The PDK used here is ASAP7 with modified .lib files: the timing, capacitance and power values were changed, while the .lef, .gds and wire RC files are unchanged. All results below are for the modified .lib, and differ from what the original PDK gives.

File: config.mk
export PLATFORM = asap7
export DESIGN_NAME = stream_extrema_tracker
export DESIGN_NICKNAME = d
export VERILOG_FILES = /design/src/rtl/stream_extrema_tracker.sv
export SDC_FILE = /design/constraint.sdc
export NUM_CORES = 1
export LEC_CHECK = 0
export ABC_AREA = 1
export BUFFER_PORTS_ARGS = -buffer_cell BUFx2_ASAP7_75t_R
export CORE_MARGIN = 1
export CORE_UTILIZATION = 35
export CORNER = TC
export CTS_CLUSTER_DIAMETER = 8
export DETAILED_ROUTE_END_ITERATION = 8
export HOLD_SLACK_MARGIN = 15.0
export PLACE_DENSITY = 0.59
export SLEW_MARGIN = 20
export SYNTH_ARGS = -nofsm -noshare
export SYNTH_HDL_FRONTEND = slang
export SYNTH_SLANG_ARGS = --single-unit
export TC_NLDM_LIB_FILES = /design/modified/asap7sc7p5t_AO_RVT_TT_nldm_211120.lib /design/modified/asap7sc7p5t_INVBUF_RVT_TT_nldm_220122.lib /design/modified/asap7sc7p5t_OA_RVT_TT_nldm_211120.lib /design/modified/asap7sc7p5t_SIMPLE_RVT_TT_nldm_211120.lib /design/modified/asap7sc7p5t_SEQ_RVT_TT_nldm_220123.lib
File: constraint.sdc
# times in ps, capacitances in fF
create_clock -name clk -period 220 [get_ports clk]
set_input_delay 0 -clock clk [delete_from_list [all_inputs] [get_ports clk]]
set_output_delay 0 -clock clk [all_outputs]
set_load 2 [all_outputs]
File: src/rtl/stream_extrema_tracker.sv
// Frame-based running max/min tracker with first-max index and max multiplicity.
// Compares per frame as unsigned (BCS) or two's complement (TCS), latched on the first beat.
module stream_extrema_tracker #(
    parameter int unsigned WIDTH = 8,
    parameter int unsigned CNT_W = 16
) (
    input  logic             clk,
    input  logic             reset,
    input  logic             tcs_mode,
    input  logic             in_valid,
    output logic             in_ready,
    input  logic [WIDTH-1:0] in_data,
    input  logic             in_last,
    output logic             out_valid,
    input  logic             out_ready,
    output logic [WIDTH-1:0] out_max,
    output logic [WIDTH-1:0] out_min,
    output logic [CNT_W-1:0] out_max_idx,
    output logic [CNT_W-1:0] out_max_cnt,
    output logic [CNT_W-1:0] out_len
);

    localparam logic [1:0] StIdle  = 2'd0;
    localparam logic [1:0] StAccum = 2'd1;
    localparam logic [1:0] StHold  = 2'd2;

    localparam logic [CNT_W-1:0] CntMax = '1;
    localparam logic [CNT_W-1:0] CntOne = CNT_W'(1);

    logic [1:0]       state_q, state_d;
    logic             mode_q, mode_d;
    logic [WIDTH-1:0] max_q, max_d, min_q, min_d;
    logic [CNT_W-1:0] idx_q, idx_d, cnt_q, cnt_d, len_q, len_d;
    logic             in_ready_q, out_valid_q;
    logic             accept, load_out;

    // Same GT relation as the upstream magnitude comparator.
    function automatic logic gt(input logic [WIDTH-1:0] a, input logic [WIDTH-1:0] b,
                                input logic m);
        if (m) begin
            return $signed(a) > $signed(b);
        end
        return a > b;
    endfunction

    function automatic logic [CNT_W-1:0] sat_inc(input logic [CNT_W-1:0] v);
        return (v == CntMax) ? v : v + CntOne;
    endfunction

    assign accept   = in_valid & in_ready_q;
    assign load_out = accept & in_last;

    always_comb begin
        state_d = state_q;
        mode_d  = mode_q;
        max_d   = max_q;
        min_d   = min_q;
        idx_d   = idx_q;
        cnt_d   = cnt_q;
        len_d   = len_q;
        if (accept) begin
            if (state_q == StIdle) begin
                mode_d = tcs_mode;
                max_d  = in_data;
                min_d  = in_data;
                idx_d  = '0;
                cnt_d  = CntOne;
                len_d  = CntOne;
            end else begin
                if (gt(in_data, max_q, mode_q)) begin
                    max_d = in_data;
                    idx_d = len_q;
                    cnt_d = CntOne;
                end else if (in_data == max_q) begin
                    cnt_d = sat_inc(cnt_q);
                end
                if (gt(min_q, in_data, mode_q)) begin
                    min_d = in_data;
                end
                len_d = sat_inc(len_q);
            end
            state_d = in_last ? StHold : StAccum;
        end else if (state_q == StHold && out_ready) begin
            state_d = StIdle;
        end
    end

    always_ff @(posedge clk or negedge reset) begin
        if (!reset) begin
            state_q     <= StIdle;
            mode_q      <= 1'b0;
            max_q       <= '0;
            min_q       <= '0;
            idx_q       <= '0;
            cnt_q       <= '0;
            len_q       <= '0;
            in_ready_q  <= 1'b0;
            out_valid_q <= 1'b0;
        end else begin
            state_q     <= state_d;
            mode_q      <= mode_d;
            max_q       <= max_d;
            min_q       <= min_d;
            idx_q       <= idx_d;
            cnt_q       <= cnt_d;
            len_q       <= len_d;
            in_ready_q  <= (state_d != StHold);
            out_valid_q <= (state_d == StHold);
        end
    end

    // Result registers only change when a new frame completes.
    always_ff @(posedge clk or negedge reset) begin
        if (!reset) begin
            out_max     <= '0;
            out_min     <= '0;
            out_max_idx <= '0;
            out_max_cnt <= '0;
            out_len     <= '0;
        end else if (load_out) begin
            out_max     <= max_d;
            out_min     <= min_d;
            out_max_idx <= idx_d;
            out_max_cnt <= cnt_d;
            out_len     <= len_d;
        end
    end

    assign in_ready  = in_ready_q;
    assign out_valid = out_valid_q;

endmodule

File: asap7_excerpts/config.mk
# Excerpt of asap7/config.mk
# A value set with ?= is a default, which the design's own settings replace.
export DONT_USE_CELLS          = *x1p*_ASAP7* *xp*_ASAP7*
export DONT_USE_CELLS          += SDF* ICG*
export IO_PLACER_H             ?= M4
export IO_PLACER_V             ?= M5
export PLACE_DENSITY ?= 0.60
export MIN_ROUTING_LAYER       ?= M2
export MIN_CLK_ROUTING_LAYER   ?= M4
export MAX_ROUTING_LAYER       ?= M7
File: asap7_excerpts/tech.lef
# Excerpt of asap7/lef/asap7_tech_1x_201209.lef
LAYER M2
  TYPE ROUTING ;
  DIRECTION HORIZONTAL ;
  WIDTH 0.018 ;
  PITCH 0.045 0.036 ;
END M2
LAYER M3
  TYPE ROUTING ;
  DIRECTION VERTICAL ;
  PITCH 0.036 ;
  WIDTH 0.018 ;
END M3
LAYER M4
  TYPE ROUTING ;
  DIRECTION HORIZONTAL ;
  PITCH 0.048 ;
  WIDTH 0.024 ;
END M4
LAYER M5
  TYPE ROUTING ;
  DIRECTION VERTICAL ;
  PITCH 0.048 ;
  WIDTH 0.024 ;
END M5
LAYER M6
  TYPE ROUTING ;
  DIRECTION HORIZONTAL ;
  PITCH 0.064 ;
  WIDTH 0.032 ;
END M6
LAYER M7
  TYPE ROUTING ;
  DIRECTION VERTICAL ;
  PITCH 0.064 ;
  WIDTH 0.032 ;
  TYPE ROUTING ;
  DIRECTION VERTICAL ;
END M7
# Excerpt of asap7/lef/asap7sc7p5t_28_R_1x_220121a.lef
SITE asap7sc7p5t
  CLASS CORE ;
  SIZE 0.054 BY 0.270 ;
END asap7sc7p5t
File: asap7_excerpts/setRC.tcl
# Excerpt of asap7/setRC.tcl
# kohm/um and fF/um, for estimates until the routed wires are extracted.
set_layer_rc -layer M2 -resistance 4.62311E-02 -capacitance 1.84542E-01
set_layer_rc -layer M3 -resistance 3.63251E-02 -capacitance 1.53955E-01
set_layer_rc -layer M4 -resistance 2.03083E-02 -capacitance 1.89434E-01
set_layer_rc -layer M5 -resistance 1.93005E-02 -capacitance 1.71593E-01
set_layer_rc -layer M6 -resistance 1.18619E-02 -capacitance 1.76146E-01
set_layer_rc -layer M7 -resistance 1.25311E-02 -capacitance 1.47030E-01
set_wire_rc -signal -resistance 3.23151E-02 -capacitance 1.73323E-01
set_wire_rc -clock -resistance 5.13971E-02 -capacitance 1.44549E-01
File: asap7_excerpts/modified/cells.lib
/* modified .lib (not the original values) */
/* An excerpt, not the whole library; the values are the modified ones that the flow read. It holds,
   for a selection of cell families, the type with the most total area after synthesis (run 1). Some
   cells of the worst setup path after layout (run 1) are included. Delay tables are given for some
   arcs of that path, cut to the rows and columns near its slews and loads. Where several tables fit
   an arc's edges, the slowest sets its delay; tables that set no delay on this path are left out.
   Further tables are examples, with their first few index points only. All files have the units and
   conditions of the first. Other cells, attributes and tables are omitted. */
/* /design/modified/asap7sc7p5t_AO_RVT_TT_nldm_211120.lib (modified) */
library (asap7sc7p5t_AO_RVT_TT_nldm_211120) {
  delay_model : table_lookup;
  capacitive_load_unit (1,ff);
  leakage_power_unit : "1pW";
  time_unit : "1ps";
  voltage_unit : "1V";
  input_threshold_pct_fall : 50;
  input_threshold_pct_rise : 50;
  nom_voltage : 0.7;
  output_threshold_pct_fall : 50;
  output_threshold_pct_rise : 50;
  slew_lower_threshold_pct_fall : 10;
  slew_lower_threshold_pct_rise : 10;
  slew_upper_threshold_pct_fall : 90;
  slew_upper_threshold_pct_rise : 90;
  lu_table_template (delay_template_7x7_x1) {
    variable_1 : input_net_transition;
    variable_2 : total_output_net_capacitance;
  }
  power_lut_template (power_template_7x7_x1) {
    variable_1 : input_transition_time;
    variable_2 : total_output_net_capacitance;
  }
  cell (AOI21x1_ASAP7_75t_R) {
    area : 0.11664;
    leakage_power () {
      value : 100.298;
    }
    pin (Y) {
      direction : output;
      function : "(!A1 * !B) + (!A2 * !B)";
      max_capacitance : 23.04;
      internal_power () {
        related_pin : "B";
        when : "(!A1 * !A2)";
        rise_power (power_template_7x7_x1) {
          index_1 ("5, 10");
          index_2 ("0.36, 0.72");
          values ( \
            "0.327218, 0.332309", \
            "0.319806, 0.326139" \
          );
        }
      }
    }
    pin (A1) {
      direction : input;
      capacitance : 0.890016;
    }
    pin (A2) {
      direction : input;
      capacitance : 0.770631;
    }
    pin (B) {
      direction : input;
      capacitance : 0.907496;
    }
  }
  cell (AOI22x1_ASAP7_75t_R) {
    area : 0.1458;
    pin (Y) {
      direction : output;
      function : "(!A1 * !B1) + (!A1 * !B2) + (!A2 * !B1) + (!A2 * !B2)";
      max_capacitance : 46.08;
      timing () {
        related_pin : "A2";
        timing_sense : negative_unate;
        timing_type : combinational;
        when : "(A1 * !B1 * B2)";
        cell_fall (delay_template_7x7_x1) {
          index_1 ("20, 40, 80");
          index_2 ("0.72, 1.44, 2.88");
          values ( \
            "6.82142, 8.32849, 10.7832", \
            "8.72799, 10.7326, 14.0642", \
            "11.2298, 13.9602, 18.3729" \
          );
        }
      }
    }
    pin (A1) {
      direction : input;
      capacitance : 0.857;
    }
    pin (A2) {
      direction : input;
      capacitance : 0.964376;
    }
    pin (B1) {
      direction : input;
      capacitance : 0.781964;
    }
    pin (B2) {
      direction : input;
      capacitance : 0.89708;
    }
  }
}
/* /design/modified/asap7sc7p5t_INVBUF_RVT_TT_nldm_220122.lib (modified) */
library (asap7sc7p5t_INVBUF_RVT_TT_nldm_211120) {
  lu_table_template (delay_template_7x7_x1) {
    variable_1 : input_net_transition;
    variable_2 : total_output_net_capacitance;
  }
  cell (BUFx2_ASAP7_75t_R) {
    area : 0.0729;
    leakage_power () {
      value : 128.24;
    }
    pin (Y) {
      direction : output;
      function : "A";
      max_capacitance : 92.16;
      timing () {
        related_pin : "A";
        timing_sense : positive_unate;
        timing_type : combinational;
        cell_rise (delay_template_7x7_x1) {
          index_1 ("20, 40");
          index_2 ("5.76, 11.52");
          values ( \
            "29.9583, 40.8879", \
            "35.2668, 46.2431" \
          );
        }
      }
    }
    pin (A) {
      direction : input;
      capacitance : 0.577021;
    }
  }
  cell (INVx1_ASAP7_75t_R) {
    area : 0.04374;
    leakage_power () {
      value : 68.5528;
    }
    pin (Y) {
      direction : output;
      function : "!A";
      max_capacitance : 46.08;
      timing () {
        related_pin : "A";
        timing_sense : negative_unate;
        timing_type : combinational;
        cell_rise (delay_template_7x7_x1) {
          index_1 ("10, 20");
          index_2 ("0.72, 1.44");
          values ( \
            "6.87249, 9.17656", \
            "9.15863, 12.0622" \
          );
        }
      }
    }
    pin (A) {
      direction : input;
      capacitance : 0.638526;
    }
  }
}
/* /design/modified/asap7sc7p5t_OA_RVT_TT_nldm_211120.lib (modified) */
library (asap7sc7p5t_OA_RVT_TT_nldm_211120) {
  lu_table_template (delay_template_7x7_x1) {
    variable_1 : input_net_transition;
    variable_2 : total_output_net_capacitance;
  }
  cell (OAI21x1_ASAP7_75t_R) {
    area : 0.11664;
    leakage_power () {
      value : 203.123;
    }
    pin (Y) {
      direction : output;
      function : "(!A1 * !A2) + (!B)";
      max_capacitance : 46.08;
      timing () {
        related_pin : "B";
        timing_sense : negative_unate;
        timing_type : combinational;
        when : "(!A1 * A2)";
        cell_fall (delay_template_7x7_x1) {
          index_1 ("5, 10");
          index_2 ("0.72, 1.44");
          values ( \
            "6.00603, 7.58828", \
            "7.16525, 8.67422" \
          );
        }
      }
    }
    pin (A1) {
      direction : input;
      capacitance : 1.16802;
    }
    pin (A2) {
      direction : input;
      capacitance : 1.00012;
    }
    pin (B) {
      direction : input;
      capacitance : 1.31322;
    }
  }
}
/* /design/modified/asap7sc7p5t_SIMPLE_RVT_TT_nldm_211120.lib (modified) */
library (asap7sc7p5t_SIMPLE_RVT_TT_nldm_211120) {
  lu_table_template (delay_template_7x7_x1) {
    variable_1 : input_net_transition;
    variable_2 : total_output_net_capacitance;
  }
  power_lut_template (power_template_7x7_x1) {
    variable_1 : input_transition_time;
    variable_2 : total_output_net_capacitance;
  }
  cell (AND2x2_ASAP7_75t_R) {
    area : 0.08748;
    leakage_power () {
      value : 163.267;
    }
    pin (Y) {
      direction : output;
      function : "(A * B)";
      max_capacitance : 92.16;
      timing () {
        related_pin : "A";
        timing_sense : positive_unate;
        timing_type : combinational;
        cell_rise (delay_template_7x7_x1) {
          index_1 ("5, 10, 20");
          index_2 ("1.44, 2.88");
          values ( \
            "15.3048, 18.127", \
            "16.2589, 19.0726", \
            "18.0771, 20.886" \
          );
        }
      }
    }
    pin (A) {
      direction : input;
      capacitance : 0.439827;
    }
    pin (B) {
      direction : input;
      capacitance : 0.478953;
    }
  }
  cell (NAND2x1_ASAP7_75t_R) {
    area : 0.08748;
    leakage_power () {
      value : 123.168;
    }
    pin (Y) {
      direction : output;
      function : "(!A) + (!B)";
      max_capacitance : 46.08;
      timing () {
        related_pin : "A";
        timing_sense : negative_unate;
        timing_type : combinational;
        cell_rise (delay_template_7x7_x1) {
          index_1 ("5, 10, 20");
          index_2 ("0.72, 1.44");
          values ( \
            "6.01872, 7.73795", \
            "7.01365, 8.78932", \
            "9.13541, 10.8776" \
          );
        }
      }
      internal_power () {
        related_pin : "B";
        rise_power (power_template_7x7_x1) {
          index_1 ("5, 10");
          index_2 ("0.72, 1.44");
          values ( \
            "0.269514, 0.280235", \
            "0.258911, 0.267311" \
          );
        }
      }
    }
    pin (A) {
      direction : input;
      capacitance : 0.861459;
    }
    pin (B) {
      direction : input;
      capacitance : 0.861588;
    }
  }
  cell (NOR2x1_ASAP7_75t_R) {
    area : 0.08748;
    leakage_power () {
      value : 91.9103;
    }
    pin (Y) {
      direction : output;
      function : "(!A * !B)";
      max_capacitance : 46.08;
      timing () {
        related_pin : "B";
        timing_sense : negative_unate;
        timing_type : combinational;
        cell_rise (delay_template_7x7_x1) {
          index_1 ("5, 10, 20");
          index_2 ("1.44, 2.88");
          values ( \
            "8.26055, 12.4821", \
            "9.41976, 13.5956", \
            "11.7106, 16.001" \
          );
        }
      }
    }
    pin (A) {
      direction : input;
      capacitance : 0.871183;
    }
    pin (B) {
      direction : input;
      capacitance : 0.884947;
    }
  }
  cell (OR2x2_ASAP7_75t_R) {
    area : 0.08748;
    leakage_power () {
      value : 171.212;
    }
    pin (Y) {
      direction : output;
      function : "(A) + (B)";
      max_capacitance : 92.16;
      timing () {
        related_pin : "A";
        timing_sense : positive_unate;
        timing_type : combinational;
        cell_rise (delay_template_7x7_x1) {
          index_1 ("5, 10, 20");
          index_2 ("1.44, 2.88, 5.76");
          values ( \
            "18.5032, 21.8771, 27.9127", \
            "20.2675, 23.6573, 29.6956", \
            "23.6351, 26.9812, 33.017" \
          );
        }
      }
    }
    pin (A) {
      direction : input;
      capacitance : 0.53712;
    }
    pin (B) {
      direction : input;
      capacitance : 0.55201;
    }
  }
  cell (TIEHIx1_ASAP7_75t_R) {
    area : 0.04374;
    leakage_power () {
      value : 0.99959;
    }
    pin (H) {
      direction : output;
      function : "1";
    }
  }
  cell (XOR2x2_ASAP7_75t_R) {
    area : 0.16038;
    leakage_power () {
      value : 335.013;
    }
    pin (Y) {
      direction : output;
      function : "(A * !B) + (!A * B)";
      max_capacitance : 92.16;
      timing () {
        related_pin : "A";
        timing_sense : positive_unate;
        timing_type : combinational;
        when : "!B";
        cell_rise (delay_template_7x7_x1) {
          index_1 ("5, 10, 20");
          index_2 ("1.44, 2.88, 5.76");
          values ( \
            "14.1104, 16.5034, 20.6047", \
            "14.8493, 17.2407, 21.3419", \
            "16.2194, 18.5997, 22.6866" \
          );
        }
      }
    }
    pin (A) {
      direction : input;
      capacitance : 0.681419;
    }
    pin (B) {
      direction : input;
      capacitance : 0.719303;
    }
  }
}
/* /design/modified/asap7sc7p5t_SEQ_RVT_TT_nldm_220123.lib (modified) */
library (asap7sc7p5t_SEQ_RVT_TT_nldm_220123) {
  lu_table_template (delay_template_7x7) {
    variable_1 : input_net_transition;
    variable_2 : total_output_net_capacitance;
  }
  power_lut_template (passive_power_template_7x1) {
    variable_1 : input_transition_time;
  }
  cell (DFFASRHQNx1_ASAP7_75t_R) {
    area : 0.37908;
    leakage_power () {
      value : 274.127;
    }
    pin (QN) {
      direction : output;
      function : "IQN";
      max_capacitance : 46.08;
      timing () {
        related_pin : "CLK";
        timing_sense : non_unate;
        timing_type : rising_edge;
        cell_fall (delay_template_7x7) {
          index_1 ("5, 10, 20");
          index_2 ("2.88, 5.76");
          values ( \
            "50.4121, 60.484", \
            "51.7091, 61.7809", \
            "54.2297, 64.3033" \
          );
        }
      }
    }
    pin (CLK) {
      direction : input;
      capacitance : 0.342545;
      internal_power () {
        when : "(!D * !RESETN * !SETN * !QN)";
        rise_power (passive_power_template_7x1) {
          index_1 ("5, 10");
          values ( \
            "0.261674, 0.258826" \
          );
        }
      }
    }
    pin (D) {
      direction : input;
      capacitance : 0.415642;
    }
    pin (RESETN) {
      direction : input;
      capacitance : 0.547445;
    }
    pin (SETN) {
      direction : input;
      capacitance : 0.798793;
    }
    ff (IQN,IQNN) {
      clear : "!SETN";
      clocked_on : "CLK";
      next_state : "!D";
      preset : "!RESETN";
    }
  }
}
(results with the modified .lib)
Word-level counts from Yosys, hierarchy flattened
Index checks and enable logic that the tools add are counted.
Word-level totals
  input bits: 14
  bits in registers: 133
  bits in writable memories: 0
  memories kept: 0
  latch bits: 0
  logic and storage cells: 62
  ROM bits: 0
  output and inout port bits: 66
Operators by class
  multiplexer cells: 31
  shift operators: 0
  add/subtract/negate cells: 2
  multiply operators: 0
  reductions and logical operators: 3
  eq/ne operators: 6
  bitwise operators: 2
  div/mod/pow operators: 0
  order comparisons: 4
Operators by type and width (count)
  $mux 16: 11
  $mux 8: 6
  $add 16x1->16 const B: 2
  $eq 16x16->1 const B: 2
  $gt 8x8->1: 4
  $mux 1: 11
  $eq 8x8->1: 1
  $mux 2: 3
  $eq 2x2->1 const B: 2
  $and 1x1->1: 2
  $logic_not 2->1: 1
  $ne 2x2->1 const B: 1
  $reduce_and 2->1: 1
  $logic_and 1x1->1: 1

Logic depth before layout (Yosys ltp)
Gate-level depths: netlist (run 1).
  depth after elaboration: 9
  depth in mapped cells: 14
  depth with buffers taken out: 12

Worst setup path after synthesis (run 1)
No wires, ideal clock.
  path type: register -> register
  start: register max_q[7]
  end: register out_max[1]
  stages on the path, launching flop included: 13
  period minus slack after synthesis: 217.9 ps
  arrival: 203.9 ps
  buffers on the path: 2
  required time: 206.0 ps
  setup slack: 2.1 ps
  library setup time: 14.0 ps
  cells stage by stage: DFFASRHQNx1 > XOR2x1 > NAND2x2 > NOR2x2 > NAND2x2 > INVx4 > AOI21x1 > BUFx6f > AOI21x1 > BUFx4f > OAI21x1 > NAND2x1 > AOI21x1
On the way
  longest elaborated chain between the ends: 8
  elaborated cells on any way between the ends: 9
  classes of those cells: order compare: 2; mux: 7
RTL lines
  start, declared: line 32  | logic [WIDTH-1:0] max_q, max_d, min_q, min_d;
  start signal, assigned: line 102  | max_q <= max_d;
  $gt 8x8->1: line 41  | return $signed(a) > $signed(b);
  $mux 1: line 40  | if (m) begin
  $mux 1 *: line 43  | return a > b;
  $mux 1 *: line 62  | if (state_q == StIdle) begin
  $mux 1 *: line 61  | if (accept) begin
  $mux 8 *: line 70  | if (gt(in_data, max_q, mode_q)) begin
  $mux 8 *: line 62
  $mux 8 *: line 61
  end signal, assigned: line 121  | out_max <= max_d;
  end, declared: line 16  | output logic [WIDTH-1:0] out_max,
Every way passes the cells marked *; elsewhere a longest branch is shown, timed or not. The select of a mux whose other input is x is not followed.
A chain may end at the register's enable or synchronous reset.

Final worst setup path (run 1)
  start: register max_q[7]
  end: register cnt_q[11]
On the way
  longest elaborated chain between the ends: 8
  elaborated cells on any way between the ends: 11
  classes of those cells: order compare: 2; eq/ne: 1; mux: 8
RTL lines
  $gt 8x8->1: line 41
  $mux 1: line 40
  $mux 1: line 43
  $mux 1: line 62
  $mux 1: line 61
  $mux 16 *: line 70
  $mux 16 *: line 62
  $mux 16 *: line 61
  named net cnt_d[11]: line 33  | logic [CNT_W-1:0] idx_q, idx_d, cnt_q, cnt_d, len_q, len_d;
  end signal, assigned: line 105  | cnt_q <= cnt_d;
  end, declared: line 33
Mark *: on every way through the listed nets, which the timed path passes. The rest lies on a longest branch. The select of a mux whose other input is x is not followed.

Use of the excerpt's cells after synthesis (run 1)
Cells by type
  DFFASRHQNx1: count 133, total area 50.418 µm²
  AOI21x1: count 109, total area 12.714 µm²
  NAND2x1: count 115, total area 10.060 µm²
  INVx1: count 213, total area 9.317 µm²
  NOR2x1: count 106, total area 9.273 µm²
  OAI21x1: count 28, total area 3.266 µm²
  XOR2x2: count 13, total area 2.085 µm²
  BUFx2: count 24, total area 1.750 µm²
  AOI22x1: count 7, total area 1.021 µm²
  AND2x2: count 10, total area 0.875 µm²
  OR2x2: count 1, total area 0.087 µm²
  TIEHIx1: count 1, total area 0.044 µm²
  other types (18): count 140, total area 16.607 µm²
  total: count 900, total area 117.515 µm²

Cell delays on the worst setup path of the routed design (run 1)
Extracted parasitics: loads include the wires, and delays are computed at the effective capacitance, not at the whole load.
Start of the path
  path type: register -> register
  clock arrival at the launching flip-flop: 81.7 ps
Arcs
  DFFASRHQNx1: timing arc CLK -> QN, transitions rise -> fall, input wire delay 0.0 ps, slew at the input 13.9 ps, fanout 4, load 3.32 fF, cell delay 54.1 ps, output arrival 135.8 ps
  BUFx3: timing arc A -> Y, transitions fall -> fall, input wire delay 0.3 ps, slew at the input 31.3 ps, fanout 2, load 1.90 fF, cell delay 24.9 ps, output arrival 161.0 ps
  NOR2x1: timing arc B -> Y, transitions fall -> rise, input wire delay 0.1 ps, slew at the input 9.3 ps, fanout 2, load 1.53 fF, cell delay 9.5 ps, output arrival 170.6 ps
  AO21x1: timing arc B -> Y, transitions rise -> rise, input wire delay 0.1 ps, slew at the input 14.0 ps, fanout 1, load 1.42 fF, cell delay 11.0 ps, output arrival 181.7 ps
  OAI21x1: timing arc B -> Y, transitions rise -> fall, input wire delay 0.1 ps, slew at the input 9.5 ps, fanout 1, load 0.95 fF, cell delay 7.5 ps, output arrival 189.3 ps
  AOI21x1: timing arc B -> Y, transitions fall -> rise, input wire delay 0.1 ps, slew at the input 8.6 ps, fanout 1, load 0.98 fF, cell delay 6.9 ps, output arrival 196.3 ps
  AOI21x1: timing arc A1 -> Y, transitions rise -> fall, input wire delay 0.1 ps, slew at the input 8.8 ps, fanout 5, load 5.78 fF, cell delay 13.1 ps, output arrival 209.4 ps
  AOI21x1: timing arc A1 -> Y, transitions fall -> rise, input wire delay 0.5 ps, slew at the input 23.5 ps, fanout 4, load 6.43 fF, cell delay 20.2 ps, output arrival 230.1 ps
  BUFx2: timing arc A -> Y, transitions rise -> rise, input wire delay 1.6 ps, slew at the input 36.7 ps, fanout 6, load 5.95 fF, cell delay 34.5 ps, output arrival 266.2 ps
  AOI22x1: timing arc A2 -> Y, transitions rise -> fall, input wire delay 0.4 ps, slew at the input 29.5 ps, fanout 1, load 0.88 fF, cell delay 8.1 ps, output arrival 274.7 ps
  INVx1: timing arc A -> Y, transitions fall -> rise, input wire delay 0.1 ps, slew at the input 10.1 ps, fanout 1, load 0.57 fF, cell delay 6.4 ps, output arrival 281.2 ps
At the end point
  arrival: 281.3 ps
  required time: 287.8 ps
  setup slack: 6.6 ps

(results with the modified .lib)
==> impl_metrics.json, run 1 <==
{
  "status": "finished clean",
  "overflow": 0,
  "maxSlewViolCount": 0,
  "syn_to_final_growth_pct": 25.1,
  "synth_seq_cells": 133,
  "required_ps": 288,
  "fin_crit_ps": 213,
  "fmax_mhz": 4690,
  "syn_area_um2": 118,
  "p_comb_share_pct": 46.7,
  "net-switching-power_mw": 1.22,
  "clk_pin_slew_worst_paths_ps": 14,
  "wl_m3_um": 1110,
  "worst_path_most_repeated_cell": "AOI21x1",
  "fin_cells": 1364,
  "crit_chain": "BUFx3 -> NOR2x1 -> AO21x1 -> OAI21x1 -> AOI21x1 -> AOI21x1 -> AOI21x1 -> BUFx2 -> AOI22x1 -> INVx1",
  "switching_share_pct": 35.5,
  "m4_length_um": 165,
  "grt_usage_pct": 7.06,
  "ys_types": 30,
  "grt_pass1_vias": 7524,
  "dp_slack_ps": 6.23,
  "cts_tree": "done",
  "synthTopCellsByArea": "DFFASRHQNx1 43%, AOI21x1 11%, NAND2x1 8.6%, INVx1 7.9%, NOR2x1 7.9%",
  "dr.pass1.iters": 3,
  "viasPerCell": 5.90,
  "num_vias": 8051,
  "die_w_um": 20.3,
  "syn_avg_cell_area_um2": 0.131,
  "gp_congestion": 0.566,
  "cp_slowest_cell": "DFFASRHQNx1",
  "fin_nets": 1231,
  "fin_setup_tns_ps": 0,
  "ys.flop_type": "DFFASRHQNx1",
  "ant_nets": 0,
  "grt_pass1_wl_um": 3730,
  "placed_cells": 1239,
  "insertion_delay_ps": 84,
  "cp_max_fo": 6,
  "die_h_um": 20.3,
  "clkPwrFrac_pct": 23.4,
  "critPathMaxStageDelay_ps": 54,
  "p_leak_nw": 107,
  "cts.sinks": 133,
  "synth_sequential_area_ratio_pct": 42.9,
  "core_area_um2": 330,
  "synthCells": 900,
  "relSlewSlack_pct": 55.8,
  "p_total_mw": 3.43,
  "dieArea_um2": 413,
  "critical_path_arrival_ps": 281,
  "worst-slew-pin-transition_ps": 141,
  "rsz0062_at_grt": "yes",
  "wl_m2_um": 987,
  "start_kind": "flop",
  "synth_largest_area_cell": "DFFASRHQNx1",
  "async_flop_share_pct": 100,
  "diodes": 0,
  "hold_viol": 0,
  "drtIter0Drc": 158,
  "cts_root_buffer": "BUFx4",
  "cts_buffer_depth": 2,
  "ys.warnings.count": 1,
  "seq_power_share_pct": 29.9,
  "numCtsBuffers": 17,
  "initial_core_util_pct": 35.6,
  "fin_crit_sh_pct": 97.0,
  "num_rows": 67,
  "cts_htree_levels": 4,
  "grt_max_degree": 68,
  "drive_gt1_share_pct": 24.1,
  "drt-total-wl_um": 2320,
  "yosysMostFrequentCell": "INVx1",
  "setup_violations": 0,
  "wire_per_inst_um": 1.70,
  "remaining_drc_errors": 0,
  "worst-setup-path-type": "reg2reg",
  "p_per_area_nw_per_um2": 23300,
  "cp-end-kind": "flop",
  "drv_cap": 0,
  "peakVddDrop_mv": 8.57,
  "ios": 80,
  "p_int_mw": 2.21,
  "io_buffer_count": 79,
  "dp_hpwl_um": 1680,
  "synth_top_area_share_pct": 42.9,
  "fin_ws_ps": 6.55,
  "finalClockSkew_ps": 7.07,
  "synth_commonest_cells": "213 x INVx1, 133 x DFFASRHQNx1, 115 x NAND2x1, 109 x AOI21x1, 106 x NOR2x1",
  "hold_class": "in2reg"
}
[path summary, 6_finish.rpt]
check                              start             end  slack (ps)  depth (start not counted)
worst max register to register  max_q[7]       cnt_q[11]           7                         10
worst min register to register  cnt_q[3]        cnt_q[3]          41                          1
max in group asynchronous          reset        cnt_q[2]         119                          9
min in group asynchronous          reset  out_max_cnt[2]          24                          8
worst min-delay path            tcs_mode          mode_q          24                          8
worst max-delay path            max_q[7]       cnt_q[11]           7                         10
[layout by cell type (no fill, tap or decap), types with 13 or more instances in the layout]
cell,instances
TIEHIx1,133
BUFx2,151
BUFx6f,13
OAI21x1,28
AO22x1,15
AOI21x1,109
NAND3x1,16
NAND2x1,113
XOR2x2,13
NOR2x1,105
BUFx10,18
INVx1,209
BUFx3,37
DFFASRHQNx1,133
AO21x1,45
[layer usage]
metal / GRT usage [%] / part of all wire [%] / vias up
M4: 1.98 / 7.1 / 68
M5: 1.85 / 2.7 / 0
M1: - / - / 3224
M7: 0 / 0 / -
M3: 13.6 / 48 / 339
M2: 17.2 / 43 / 4420
M6: 0 / 0 / 0
[metrics by stage]
stage | area (um^2) | hold WS (ps) | util (%)
final | 147 | 24.1 | 44.5
after global routing | 147 | 19.8 | 44.5
after CTS | 145 | 16.9 | 43.8
after detailed placement | 133 | 17.1 | 40.4
after global placement | 133 | 16.6 | 40.4
after floorplan | 123 | -15.9 | -
[flip-flops by register name, summed over array words and instances, names as in the netlist, 2 cells and up]
name,count
cnt_q,16
out_max_idx,16
min_q,8
out_len,16
idx_q,16
len_q,16
out_min,8
state_q,2
out_max_cnt,16
max_q,8
out_max,8
[what timing repair did]
action                     in CTS  in global routing
hold endpoints to repair      266                  0
gates resized for setup         0                 14
setup buffers                   2                 18
pin swaps                       0                 12
hold buffers                   73                  0
setup endpoints to repair      13                 59
gates cloned                    0                  1
[critical path: cells and delay by family, from the launching register on]
kind	cells	cell delay [ps]
AND/OR/NAND/NOR	1	9
AO/OA/AOI/OAI	6	67
flip-flops	1	54
buffers and inverters	3	66
[power groups by stage]
stage / Clock, mW / Combinational (mW) / Sequential [mW]
after floorplan: 0 / 1.24 / 1.03
after global placement: 0 / 1.48 / 1.04
after detailed placement: 0 / 1.49 / 1.04
after CTS: 0.814 / 1.54 / 1.03
after global routing: 0.838 / 1.69 / 1.04
final: 0.802 / 1.60 / 1.03
[cell type report]
| cell class | instances | area [um^2] |
|---|---|---|
| Fill cell | 1746 | 183 |
| Sequential cell | 133 | 50.4 |
| Clock inverter | 8 | 0.671 |
| Tie cell | 133 | 5.82 |
| Multi-Input combinational cell | 507 | 54.3 |
| Tap cell | 134 | 3.91 |
| Timing Repair Buffer | 202 | 16.6 |
| Clock buffer | 24 | 5.32 |
| Inverter | 223 | 10.0 |
[cells by family after synthesis]
| logic type | Yosys count | share of synthesized area [%] |
|---|---|---|
| AOI/OAI and AO/OA | 217 | 21.3 |
| xor gates and xnor gates | 23 | 3.16 |
| buffers and inverters | 259 | 11.2 |
| DFF | 133 | 42.9 |
| other | 1 | 0.0372 |
| and+or+nand+nor | 267 | 21.4 |
Note: power is estimated with default switching activity, not from simulation.
==> inputs of run 2 (changes only) <==
--- a/config.mk
+++ b/config.mk
@@ -13,7 +13,7 @@
 export CTS_CLUSTER_DIAMETER = 8
 export DETAILED_ROUTE_END_ITERATION = 8
 export HOLD_SLACK_MARGIN = 15.0
-export PLACE_DENSITY = 0.59
+export PLACE_DENSITY = 0.61
 export SLEW_MARGIN = 20
 export SYNTH_ARGS = -nofsm -noshare
 export SYNTH_HDL_FRONTEND = slang
(results with the modified .lib)
==> impl_metrics.json, run 2 (same netlist as run 1, synthesis figures left out) <==
{
  "r2r_cells": 13,
  "p_int_mw": 2.16,
  "whs_path_depth": 8,
  "hp-start": "tcs_mode",
  "cp-end-kind": "flop",
  "grt_pass1_vias": 7457,
  "num_vias": 8059,
  "dr.pass1.iters": 4,
  "dp_hpwl_um": 1660,
  "rsz0062_at_grt": "yes",
  "diodes": 0,
  "cts_tree": "done",
  "placed_cells": 1238,
  "drtIter0Drc": 166,
  "gp_congestion": 0.551,
  "critical_path_depth": 13,
  "initial_core_util_pct": 35.6,
  "wl_m3_um": 1120,
  "wire_per_inst_um": 1.70,
  "crit_chain": "INVx1 -> NAND2x1 -> AOI21x1 -> BUFx2 -> NAND2x1 -> OAI21x1 -> NAND2x1 -> BUFx3 -> AOI21x1 -> BUFx3 -> OAI21x1 -> NAND2x1 -> AOI21x1",
  "remaining_drc_errors": 0,
  "die_w_um": 20.3,
  "fin_crit_sh_pct": 97.3,
  "p_leak_nw": 105,
  "clk_pin_slew_worst_paths_ps": 14,
  "start_kind": "flop",
  "r2r-end": "out_min[7]",
  "cp_slowest_cell": "DFFASRHQNx1",
  "fin_cells": 1351,
  "insertion_delay_ps": 83,
  "dieArea_um2": 413,
  "hold_end": "mode_q",
  "r2r_slack_ps": 6,
  "peakVddDrop_mv": 5.58,
  "hold_class": "in2reg",
  "fmax_mhz": 4670,
  "timing.rr.start": "min_q[4]",
  "status": "finished clean",
  "grt_max_degree": 71,
  "ios": 80,
  "fin_nets": 1218,
  "fin_crit_ps": 214,
  "p_total_mw": 3.37,
  "finalClockSkew_ps": 6.62,
  "cts_root_buffer": "BUFx4",
  "switching_share_pct": 36.0,
  "ant_nets": 0,
  "numCtsBuffers": 17,
  "net-switching-power_mw": 1.21,
  "maxSlewViolCount": 0,
  "wl_m2_um": 969,
  "syn_to_final_growth_pct": 23.5,
  "setup_violations": 0,
  "overflow": 0,
  "drive_gt1_share_pct": 22.7,
  "seq_power_share_pct": 30.4,
  "utilization_pct": 44.0,
  "drv_cap": 0,
  "layout_commonest_cell": "INVx1",
  "grt_usage_pct": 7.05,
  "viasPerCell": 5.97,
  "core_area_um2": 330,
  "num_rows": 67,
  "critical_path_arrival_ps": 280,
  "worst-setup-path-type": "reg2reg",
  "grt_pass1_wl_um": 3710,
  "cp_max_fo": 8,
  "io_buffer_count": 79,
  "crit_start": "min_q[4]",
  "clkPwrFrac_pct": 22.8,
  "cts.sinks": 133,
  "p_per_area_nw_per_um2": 23200,
  "drt-total-wl_um": 2300,
  "die_h_um": 20.3,
  "cts_htree_levels": 4,
  "relSlewSlack_pct": 58.9,
  "p_comb_share_pct": 46.8,
  "required_ps": 286,
  "cts_buffer_depth": 2,
  "worst_path_most_repeated_cell": "NAND2x1",
  "hold_viol": 0,
  "crit_family": "buffers and inverters",
  "critical_path_buf_inv_count": 4,
  "worst-slew-pin-transition_ps": 131,
  "layout_common_cells": "212 x INVx1, 146 x BUFx2, 133 x DFFASRHQNx1, 133 x TIEHIx1, 115 x NAND2x1",
  "critPathMaxStageDelay_ps": 50,
  "m4_length_um": 156
}
[run 2: changes by cell type in the layout (fill, tap and decap cells not counted), sizes merged]
cell	previous run	this run
INV	231	232
BUF	226	212
[run 2: layer usage]
| layer | track usage (%) | up-vias | part of all wire, % |
|---|---|---|---|
| M4 | 1.91 | 60 | 6.8 |
| M5 | 1.71 | 0 | 2.3 |
| M1 | - | 3201 | - |
| M2 | 17.0 | 4510 | 42 |
| M6 | 0 | 0 | 0 |
| M7 | 0 | - | 0 |
| M3 | 13.8 | 288 | 49 |
[run 2: cell type report]
cell class	instances	area (um^2)
tie	133	5.82
tap	134	3.91
clock inverter	9	0.773
fill	1731	185
sequential	133	50.4
multi-input combinational	507	53.9
clock buffer	23	4.93
inverter	223	9.97
timing repair buffer	189	15.5
[run 2: repair_timing]
action / in CTS / in global routing
setup buffers: 3 / 10
setup endpoints to repair: 29 / 24
hold buffers: 68 / 0
resized for setup: 2 / 3
endpoints found under the hold margin: 265 / 0
cloned: 0 / 0
pin swaps: 0 / 6
[run 2: stage by stage]
step | setup TNS (ps) | area [um^2] | hold WS, ps | setup WS [ps]
finish | 0 | 145 | 22.7 | 5.92
global route | -4.96 | 145 | 20.9 | -1.28
CTS | 0 | 144 | 18.2 | 0.0979
detailed placement | 0 | 133 | 18.2 | 0.888
global placement | 0 | 133 | 19.9 | 4.88
floorplan | 0 | 123 | -15.9 | 2.13
[run 2: power groups by stage]
| stage | Clock [mW] | Combinational, mW | Sequential (mW) |
|---|---|---|---|
| floorplan | 0 | 1.24 | 1.03 |
| global placement | 0 | 1.49 | 1.04 |
| detailed placement | 0 | 1.50 | 1.04 |
| CTS | 0.783 | 1.56 | 1.03 |
| global route | 0.804 | 1.67 | 1.04 |
| finish | 0.770 | 1.58 | 1.03 |
[run 2: worst reg2reg max path: cells and delay by family (launching register included)]
family	cells	stage delay (ps)
flip-flops	1	50
AO/OA/AOI/OAI	5	46
buffers and inverters	4	72
AND/OR/NAND/NOR	4	30
[run 2: worst max-delay path by stage]
| stage | to |
|---|---|
| floorplan | out_max[1] |
| global placement | out_max_idx[3] |
| detailed placement | out_max_idx[4] |
| CTS | out_max_idx[10] |
| global route | out_max_cnt[3] |
| finish | out_min[7] |
==> inputs of run 3 (changes only) <==
--- a/config.mk
+++ b/config.mk
@@ -13,7 +13,7 @@
 export CTS_CLUSTER_DIAMETER = 8
 export DETAILED_ROUTE_END_ITERATION = 8
 export HOLD_SLACK_MARGIN = 15.0
-export PLACE_DENSITY = 0.61
+export PLACE_DENSITY = 0.6
 export SLEW_MARGIN = 20
 export SYNTH_ARGS = -nofsm -noshare
 export SYNTH_HDL_FRONTEND = slang
==> constraint.sdc (replaced) <==
# times in ps, capacitances in fF
create_clock -name clk -period 200 [get_ports clk]
set_input_delay 0 -clock clk [delete_from_list [all_inputs] [get_ports clk]]
set_output_delay 0 -clock clk [all_outputs]
set_load 2 [all_outputs]
(results with the modified .lib)
==> impl_metrics.json, run 3 (same netlist as run 1, synthesis figures left out) <==
{
  "crit_start": "max_q[7]",
  "holdWs_ps": 17.4,
  "io_buffer_count": 79,
  "cts_buffer_depth": 2,
  "fmax_mhz": 4650,
  "die_h_um": 20.3,
  "rsz0062_at_grt": "yes",
  "core_area_um2": 330,
  "p_comb_share_pct": 48.1,
  "critical_path_depth": 12,
  "cts_htree_levels": 4,
  "cp_max_fo": 6,
  "setup_violations": 61,
  "critPathMaxStageDelay_ps": 54,
  "utilization_pct": 44.9,
  "seq_power_share_pct": 30.2,
  "layout_commonest_cell": "INVx1",
  "remaining_drc_errors": 0,
  "p_leak_nw": 110,
  "maxSlewViolCount": 0,
  "syn_to_final_growth_pct": 26.0,
  "layout_common_cells": "207 x INVx1, 139 x BUFx2, 133 x DFFASRHQNx1, 133 x TIEHIx1, 109 x AOI21x1",
  "gp_congestion": 0.540,
  "num_rows": 67,
  "clk_pin_slew_worst_paths_ps": 15,
  "grt_usage_pct": 7.21,
  "fin_ws_ps": -15.2,
  "dr.pass1.iters": 4,
  "dieArea_um2": 413,
  "cp_slowest_cell": "DFFASRHQNx1",
  "num_vias": 8241,
  "seqCellArea_um2": 50.4,
  "net-switching-power_mw": 1.35,
  "start_kind": "flop",
  "insertion_delay_ps": 84,
  "critical_path_arrival_ps": 283,
  "diodes": 0,
  "timing.rr.start": "max_q[7]",
  "placed_area_um2": 136,
  "grt_pass1_vias": 7707,
  "numCtsBuffers": 17,
  "ant_nets": 0,
  "multiInputGateArea_um2": 55.4,
  "dp_hpwl_um": 1700,
  "overflow": 0,
  "fillers": 1757,
  "cts.sinks": 133,
  "fin_area_um2": 148,
  "die_w_um": 20.3,
  "drive_gt1_share_pct": 26.1,
  "fin_crit_ps": 215,
  "endpoint": "out_max_cnt[6]",
  "relSlewSlack_pct": 62.0,
  "ios": 80,
  "finalClockSkew_ps": 6.16,
  "drv_cap": 0,
  "violations": "setup timing",
  "worst-slew-pin-transition_ps": 122,
  "drt-total-wl_um": 2360,
  "peakVddDrop_mv": 6.83,
  "hold_class": "in2async",
  "fin_nets": 1235,
  "r2r_slack_ps": -15,
  "worst_path_most_repeated_cell": "AOI21x1",
  "status": "complete, but fails checks",
  "p_per_area_nw_per_um2": 25100,
  "cts_tree": "done",
  "fin_crit_sh_pct": 108,
  "crit_family": "compound AO/OA/AOI/OAI gates",
  "grt_pass1_wl_um": 3790,
  "hold_viol": 0,
  "grt_max_degree": 63,
  "switching_share_pct": 36.3,
  "initial_core_util_pct": 35.6,
  "cts_root_buffer": "BUFx4",
  "wire_per_inst_um": 1.72,
  "crit_chain": "BUFx3 -> NOR2x1 -> AO21x1 -> OAI21x1 -> AOI21x1 -> AOI21x1 -> AOI21x1 -> BUFx6f -> NAND2x2 -> INVx2 -> NAND2x1 -> AOI21x1",
  "r2r_cells": 12,
  "required_ps": 268,
  "r2r-end": "out_max_cnt[6]",
  "worst-setup-path-type": "reg2reg",
  "p_int_mw": 2.37,
  "cp-end-kind": "flop",
  "viasPerCell": 6.02,
  "dp_slack_ps": -8.81,
  "critical_path_buf_inv_count": 3,
  "drtIter0Drc": 120,
  "clkPwrFrac_pct": 21.6
}
run 3: changes by cell type in the layout (fill, tap and decap cells not counted), sizes merged:
cell	delta
BUF	+18
INV	-1
run 3: worst min path at each step:
stage / start / end / slack [ps] / cells after the start
floorplan: reset / cnt_q[0] / -16 / 0
global placement: reset / cnt_q[12] / 8 / 1
detailed placement: reset / in_ready / 9 / 1
CTS: tcs_mode / mode_q / 17 / 8
global route: reset / out_max_cnt[14] / 19 / 7
finish: reset / out_max_cnt[13] / 17 / 7
run 3: per-layer routing:
layer  routed length (um)  part of all wire (%)  global-route usage, %  vias to the layer above
M5                     56                   2.4                   1.80                        0
M4                    148                   6.3                   1.98                       69
M7                      0                     0                      0                        -
M2                   1010                    43                   17.4                     4648
M6                      0                     0                      0                        0
M3                   1140                    48                   14.1                      291
M1                      -                     -                      -                     3233
run 3: tightest hold or removal path, cell delays in order:
cell	delay [ps]
BUFx2	12
BUFx2	15
BUFx2	15
BUFx3	14
BUFx2	15
BUFx2	21
BUFx6f	29
run 3: cell type report:
type,instances,area share (%)
Inverter,223,6.78
Tap cell,134,2.64
Timing Repair Buffer,206,11.6
Tie cell,133,3.93
Clock inverter,8,0.413
Clock buffer,24,3.23
Multi-Input combinational cell,507,37.4
Sequential cell,133,34.0
run 3: repair_timing:
item,in CTS,in global routing
hold buffers,61,0
resized for setup,18,19
cloned,1,0
setup buffers,4,4
setup endpoints to repair,72,95
pin swaps,16,19
hold endpoints to repair,263,0
run 3: power groups by stage:
stage	registers, mW	logic (mW)	clock network, mW
final	1.12	1.79	0.806
after global routing	1.14	1.89	0.838
after CTS	1.13	1.77	0.815
after detailed placement	1.14	1.71	0
after global placement	1.14	1.70	0
after floorplan	1.13	1.37	0
run 3: stage by stage:
step	TNS [ps]	total power, mW	std cells
2_1_floorplan	-277	2.50	1032
3_3_place_gp	-44.5	2.83	1269
3_5_place_dp	-124	2.84	1269
4_1_cts	-525	3.71	1366
5_1_grt	-1000	3.87	1368
6_report	-449	3.72	1368
